--- src/rtl/branch_predictor.sv ---
// Direct-mapped branch target buffer with 2-bit saturating counters, B-type
// target decode, mispredict redirect pulse and a saturating mispredict counter.
module branch_predictor #(
  parameter int WIDTH   = 32,
  parameter int ENTRIES = 16,
  parameter int CNT_W   = 16
) (
  input  logic             clk,
  input  logic             rst,
  input  logic [WIDTH-1:0] fetch_pc,
  output logic             pred_taken,
  output logic [WIDTH-1:0] pred_pc_next,
  input  logic             upd_valid,
  input  logic [WIDTH-1:0] upd_pc,
  input  logic [31:0]      upd_inst,
  input  logic             upd_taken,
  input  logic             upd_pred_taken,
  output logic             redirect,
  output logic [WIDTH-1:0] redirect_pc,
  output logic [CNT_W-1:0] mispredict_cnt
);

  localparam int IDX   = $clog2(ENTRIES);
  localparam int TAG_W = WIDTH - IDX - 2;

  logic [ENTRIES-1:0] valid_q, valid_d;
  logic [TAG_W-1:0]   tag_q    [ENTRIES];
  logic [TAG_W-1:0]   tag_d    [ENTRIES];
  logic [WIDTH-1:0]   target_q [ENTRIES];
  logic [WIDTH-1:0]   target_d [ENTRIES];
  logic [1:0]         cnt_q    [ENTRIES];
  logic [1:0]         cnt_d    [ENTRIES];

  logic             redirect_q, redirect_d;
  logic [WIDTH-1:0] redirect_pc_q, redirect_pc_d;
  logic [CNT_W-1:0] mis_cnt_q, mis_cnt_d;

  logic [IDX-1:0]   fetch_idx, upd_idx;
  logic [TAG_W-1:0] fetch_tag, upd_tag;
  logic             fetch_hit, upd_hit, mispredict;
  logic [12:0]      imm13;
  logic [WIDTH-1:0] upd_offset, upd_target;
  logic             unused_inst_bits;

  assign unused_inst_bits = ^{upd_inst[24:12], upd_inst[6:0]};

  assign fetch_idx = fetch_pc[IDX+1:2];
  assign fetch_tag = fetch_pc[WIDTH-1:IDX+2];
  assign upd_idx   = upd_pc[IDX+1:2];
  assign upd_tag   = upd_pc[WIDTH-1:IDX+2];

  // Prediction reads only registered state, so a same-cycle update is not seen.
  assign fetch_hit    = valid_q[fetch_idx] && (tag_q[fetch_idx] == fetch_tag);
  assign pred_taken   = fetch_hit && cnt_q[fetch_idx][1];
  assign pred_pc_next = pred_taken ? target_q[fetch_idx] : fetch_pc + WIDTH'(4);

  assign imm13      = {upd_inst[31], upd_inst[7], upd_inst[30:25], upd_inst[11:8], 1'b0};
  assign upd_offset = {{(WIDTH-13){imm13[12]}}, imm13};
  assign upd_target = upd_pc + upd_offset;
  assign upd_hit    = valid_q[upd_idx] && (tag_q[upd_idx] == upd_tag);
  assign mispredict = upd_valid && (upd_taken != upd_pred_taken);

  always_comb begin
    valid_d  = valid_q;
    tag_d    = tag_q;
    target_d = target_q;
    cnt_d    = cnt_q;
    if (upd_valid) begin
      if (upd_hit) begin
        target_d[upd_idx] = upd_target;
        if (upd_taken && cnt_q[upd_idx] != 2'd3) begin
          cnt_d[upd_idx] = cnt_q[upd_idx] + 2'd1;
        end else if (!upd_taken && cnt_q[upd_idx] != 2'd0) begin
          cnt_d[upd_idx] = cnt_q[upd_idx] - 2'd1;
        end
      end else if (upd_taken) begin
        valid_d[upd_idx]  = 1'b1;
        tag_d[upd_idx]    = upd_tag;
        target_d[upd_idx] = upd_target;
        cnt_d[upd_idx]    = 2'd2;
      end
    end
  end

  always_comb begin
    redirect_d    = mispredict;
    redirect_pc_d = redirect_pc_q;
    mis_cnt_d     = mis_cnt_q;
    if (mispredict) begin
      redirect_pc_d = upd_taken ? upd_target : upd_pc + WIDTH'(4);
      if (mis_cnt_q != {CNT_W{1'b1}}) begin
        mis_cnt_d = mis_cnt_q + CNT_W'(1);
      end
    end
  end

  always_ff @(posedge clk) begin
    if (rst) begin
      valid_q       <= '0;
      redirect_q    <= 1'b0;
      redirect_pc_q <= '0;
      mis_cnt_q     <= '0;
      for (int i = 0; i < ENTRIES; i++) begin
        tag_q[i]    <= '0;
        target_q[i] <= '0;
        cnt_q[i]    <= 2'd1;
      end
    end else begin
      valid_q       <= valid_d;
      tag_q         <= tag_d;
      target_q      <= target_d;
      cnt_q         <= cnt_d;
      redirect_q    <= redirect_d;
      redirect_pc_q <= redirect_pc_d;
      mis_cnt_q     <= mis_cnt_d;
    end
  end

  assign redirect       = redirect_q;
  assign redirect_pc    = redirect_pc_q;
  assign mispredict_cnt = mis_cnt_q;

endmodule
--- config.mk ---
export PLATFORM = ihp-sg13g2
export DESIGN_NAME = branch_predictor
export DESIGN_NICKNAME = d
export VERILOG_FILES = /design/src/rtl/branch_predictor.sv
export SDC_FILE = /design/constraint.sdc
export NUM_CORES = 2
export LEC_CHECK = 0
export ABC_CLOCK_PERIOD_IN_PS = 2700
export BUFFER_PORTS_ARGS = -buffer_cell sg13g2_buf_2
export CAP_MARGIN = 20
export CORE_ASPECT_RATIO = 0.7
export CORE_UTILIZATION = 40
export DETAILED_ROUTE_END_ITERATION = 8
export PLACE_DENSITY_LB_ADDON = 0.15
export SLEW_MARGIN = 20
export SYNTH_ARGS = -nofsm -noshare
export SYNTH_HDL_FRONTEND = slang
export SYNTH_SLANG_ARGS = --single-unit
--- constraint.sdc ---
create_clock -name clk -period 2.7 [get_ports clk]
set_input_delay 0.54 -clock clk [delete_from_list [all_inputs] [get_ports clk]]
set_output_delay 0.54 -clock clk [all_outputs]
set_load 0.005 [all_outputs]
==> summary.txt <==
Critical path
  – Worst R2R Start: tag_q[240]
  – Critical Path Max Stage Delay: 0.29 ns
  – CP Capture Type: output pin
  – Arr. time, crit path: 2.81 ns
  – Crit path required time: 2.16 ns
  – CP max FO: 8
  – FF-to-FF setup slack: 0.04 ns
  – Most frequent cell on the critical path: buf_16
  – Crit-path cells: buf_16 -> buf_16 -> buf_16 -> buf_16 -> mux4_1 -> mux4_1 -> xnor2_1 -> buf_8 -> nand4_1 -> nor3_2 -> nand3_1 -> buf_8 -> buf_16 -> buf_16 -> buf_16 -> nor2_2 -> a21oi_2 -> buf_2
  – R2r worst-path depth: 15
  – CP Class: primary input to output pin
  – Slowest-stage cell, CP: xnor2_1
  – Worst reg2reg path endpoint: cnt_q[27]
  – Crit start category: primary input

Floorplan
  – Tapcells: 0
  – Top Ports: 183
  – CORE AREA: 271500 um2
  – Height of the die: 472.4 um
  – Initial Util: 0.4028
  – Rows: 115
  – Full die area: 311800 um2
  – Die width: 659.9 um

STA
  – Fin. max-slew vios: 0
  – Slew @ Worst Pin: 0.5608 ns
  – Tmin final: 3.349 ns
  – Worst setup margin: -0.6493 ns
  – Max-fanout violation count: 1
  – F_max: 298.6 MHz
  – Count of final setup violators: 691
  – Final Hold Vio Count: 0
  – Crit share post-route: 1.240
  – Slew margin rel.: 0.7763
  – Clock skew: 0.02681 ns
  – RSZ-0062 raised after global routing: yes

Synthesis
  – Post-synthesis cell type count: 38
  – Synthesized area: 109300 um2
  – Post-synth top area share: 0.4592
  – Most frequent cell after synthesis: nand2_1
  – Post-Syn Area per Cell: 18.33 um2
  – Post-synthesis sequential area ratio: 0.4592
  – Largest cells by area after synthesis: dfrbpq_1, mux4_1, nand2_1
  – Yosys reg bits: 1025
  – Cells after Synth: 5967
  – Yosys warns: 1
  – Synth area leader: dfrbpq_1
  – Synth top cells by count: nand2_1, dfrbpq_1, a21oi_1
  – Most common flop cell mapped by yosys: dfrbpq_1

Drt
  – Via Count: 48920
  – DRT Metal2 WL: 139800 um
  – Metal4 wire length: 9557 um
  – First-pass detailed-route iteration total: 5
  – Antenna Nets Post-Route: 0
  – Metal3 wire length: 151100 um
  – Via density per instance: 6.122
  – Initial DRC count: 2532
  – DRT Wirelength: 301700 um
  – DR WL/cell: 37.76 um
  – Number of remaining DRC errors: 0

Final layout
  – Fraction of layout cells with a size suffix above 1: 0.1579
  – Fin nets: 8091
  – Area occupied by multi-input gates: 51020 um2
  – Fillers: 14790
  – Area grow syn2layout: 28.36%
  – Non-filler instance count after layout: 7991
  – Post-route cell area: 140400 um2
  – Diode count: 0
  – Reg area: 50220 um2

Min path
  – Worst Hold Class: register to register
  – Hold Path Stages: 2
  – Hold_sp: redirect_pc[29]
  – Worst hold endpoint: redirect_pc[29]

Clock tree
  – Clk buf depth: 4
  – Clk Latency, worst-skew pair: 0.45 ns
  – Sink Count: 1025
  – CTS root buffer: buf_16
  – CTS Hold Buffers Added: 0
  – Clk pin slew, worst setup/hold paths: 0.02 ns
  – TritonCTS clock tree: built
  – TritonCTS Buffers: 178
  – CTS H-tree depth: 5

Placed design
  – DP Area: 128700 um2
  – Routability cong.: 0.5040
  – IO buf count: 162
  – Post-DP HPWL: 238600 um
  – DP Cell Count: 7754

Power
  – Comb pwr share: 0.086
  – PD cells: 277.7 nW/um2
  – Sequential Power Share: 0.534
  – Pint: 32.08 mW
  – P_leak: 9222 nW
  – Clock share of power: 0.380
  – Sw Share: 0.1767
  – VDD IR-drop max: 18440 uV
  – Sw power: 6.887 mW

Global route
  – Congestion Overflow GR: 0
  – Initial antenna violation count: 8
  – Gr usage total: 0.1220
  – Vias in the first global route: 50290
  – First-pass GRT wire length: 425000 um
  – Largest net degree at the start of global routing: 17

Outcome
  – Status: finished, violations left
  – Violated checks: fanout limit, setup timing

Job
  – Max Cap Viol: 0
==> cells by family (layout without fill, tap and decap cells) <==
logic type,count (synthesis),after routing,share of synthesized area
compound gates,987,987,0.08321
buf+inv,756,1756,0.08164
xor+xnor,170,170,0.02257
flops,1025,1025,0.4592
other cells,1,1025,0.00006637
simple gates,2402,2402,0.1777
mux,626,626,0.1756
==> worst max-delay path, delay by kind of cell <==
kind	cells	cell delay, ns
buffers and inverters	10	0.93
and+or+nand+nor	4	0.55
AOI/OAI and AO/OA	1	0.05
muxes	2	0.45
xor gates and xnor gates	1	0.29
==> how the worst max path moves through the flow <==
stage                       endpoint         from
CTS                 pred_pc_next[14]  fetch_pc[2]
detailed placement  pred_pc_next[22]  fetch_pc[2]
finish              pred_pc_next[14]  fetch_pc[2]
floorplan           pred_pc_next[31]  fetch_pc[3]
global route        pred_pc_next[14]  fetch_pc[2]
global placement    pred_pc_next[22]  fetch_pc[2]
==> cells in the final DEF (no fill, tap or decap), drive strengths merged <==
master,n
a21o,10
a21oi,881
a221oi,12
a22oi,21
and2,134
and3,12
and4,5
buf,1703
dfrbpq,1025
inv,53
mux2,233
mux4,393
nand2,1269
nand2b,371
nand3,68
nand3b,11
nand4,42
nor2,211
nor2b,105
nor3,106
nor4,18
o21ai,63
or2,44
or3,4
or4,2
tiehi,1025
xnor2,126
xor2,44
==> final cells by class <==
| cell class | count | area share |
|---|---|---|
| Multi-Input combinational cell | 4185 | 0.3635 |
| Sequential cell | 1025 | 0.3578 |
| Timing Repair Buffer | 1523 | 0.1654 |
| Clock buffer | 180 | 0.05817 |
| Tie cell | 1025 | 0.05300 |
| Inverter | 52 | 0.002042 |
| Clock inverter | 1 | 0.00003878 |
==> state kept, by name, indices dropped and copies added, names as in the netlist <==
register        count
cnt_q              32
valid_q            16
redirect_pc        32
tag_q             416
mispredict_cnt     16
redirect            1
target_q          512
==> per-stage QoR <==
| stage | setup WS, ns | hold WS (ns) | power, mW | setup TNS, ns | util |
|---|---|---|---|---|---|
| floorplan | 0.001280 | 0.2739 | 22.87 | 0 | - |
| global placement | -0.9499 | 0.2859 | 24.19 | -556.30 | 0.4743 |
| detailed placement | -0.9148 | 0.2881 | 24.20 | -573.75 | 0.4743 |
| CTS | -0.6523 | 0.1286 | 38.95 | -20.15 | 0.5079 |
| global route | -0.7519 | 0.1355 | 39.86 | -29.17 | 0.5170 |
| finish | -0.6493 | 0.2910 | 38.98 | -48.56 | 0.5170 |
==> power by group through the flow <==
stage                     Combinational [mW]  Sequential [mW]  Clock [mW]
after floorplan                         1.93             20.9           0
after global placement                  3.21             21.0           0
after detailed placement                3.22             21.0           0
after CTS                               3.27             20.8        14.9
after global routing                    3.57             20.8        15.5
final                                   3.36             20.8        14.8
==> what timing repair did <==
item / CTS / global route
gates resized for setup: 92 / 255
hold endpoints to repair: 0 / 0
setup buffers: 13 / 49
setup endpoints to repair: 403 / 490
pin swaps: 18 / 103
==> routing by layer <==
metal / track usage / share of wire / vias to the layer above
Metal1: - / - / 24640
Metal2: 0.2583 / 0.46 / 23200
Metal3: 0.2252 / 0.50 / 1042
Metal4: 0.004068 / 0.032 / 35
Metal5: 0.001732 / 0.0041 / -
Note: power is estimated with default switching activity, not from simulation.
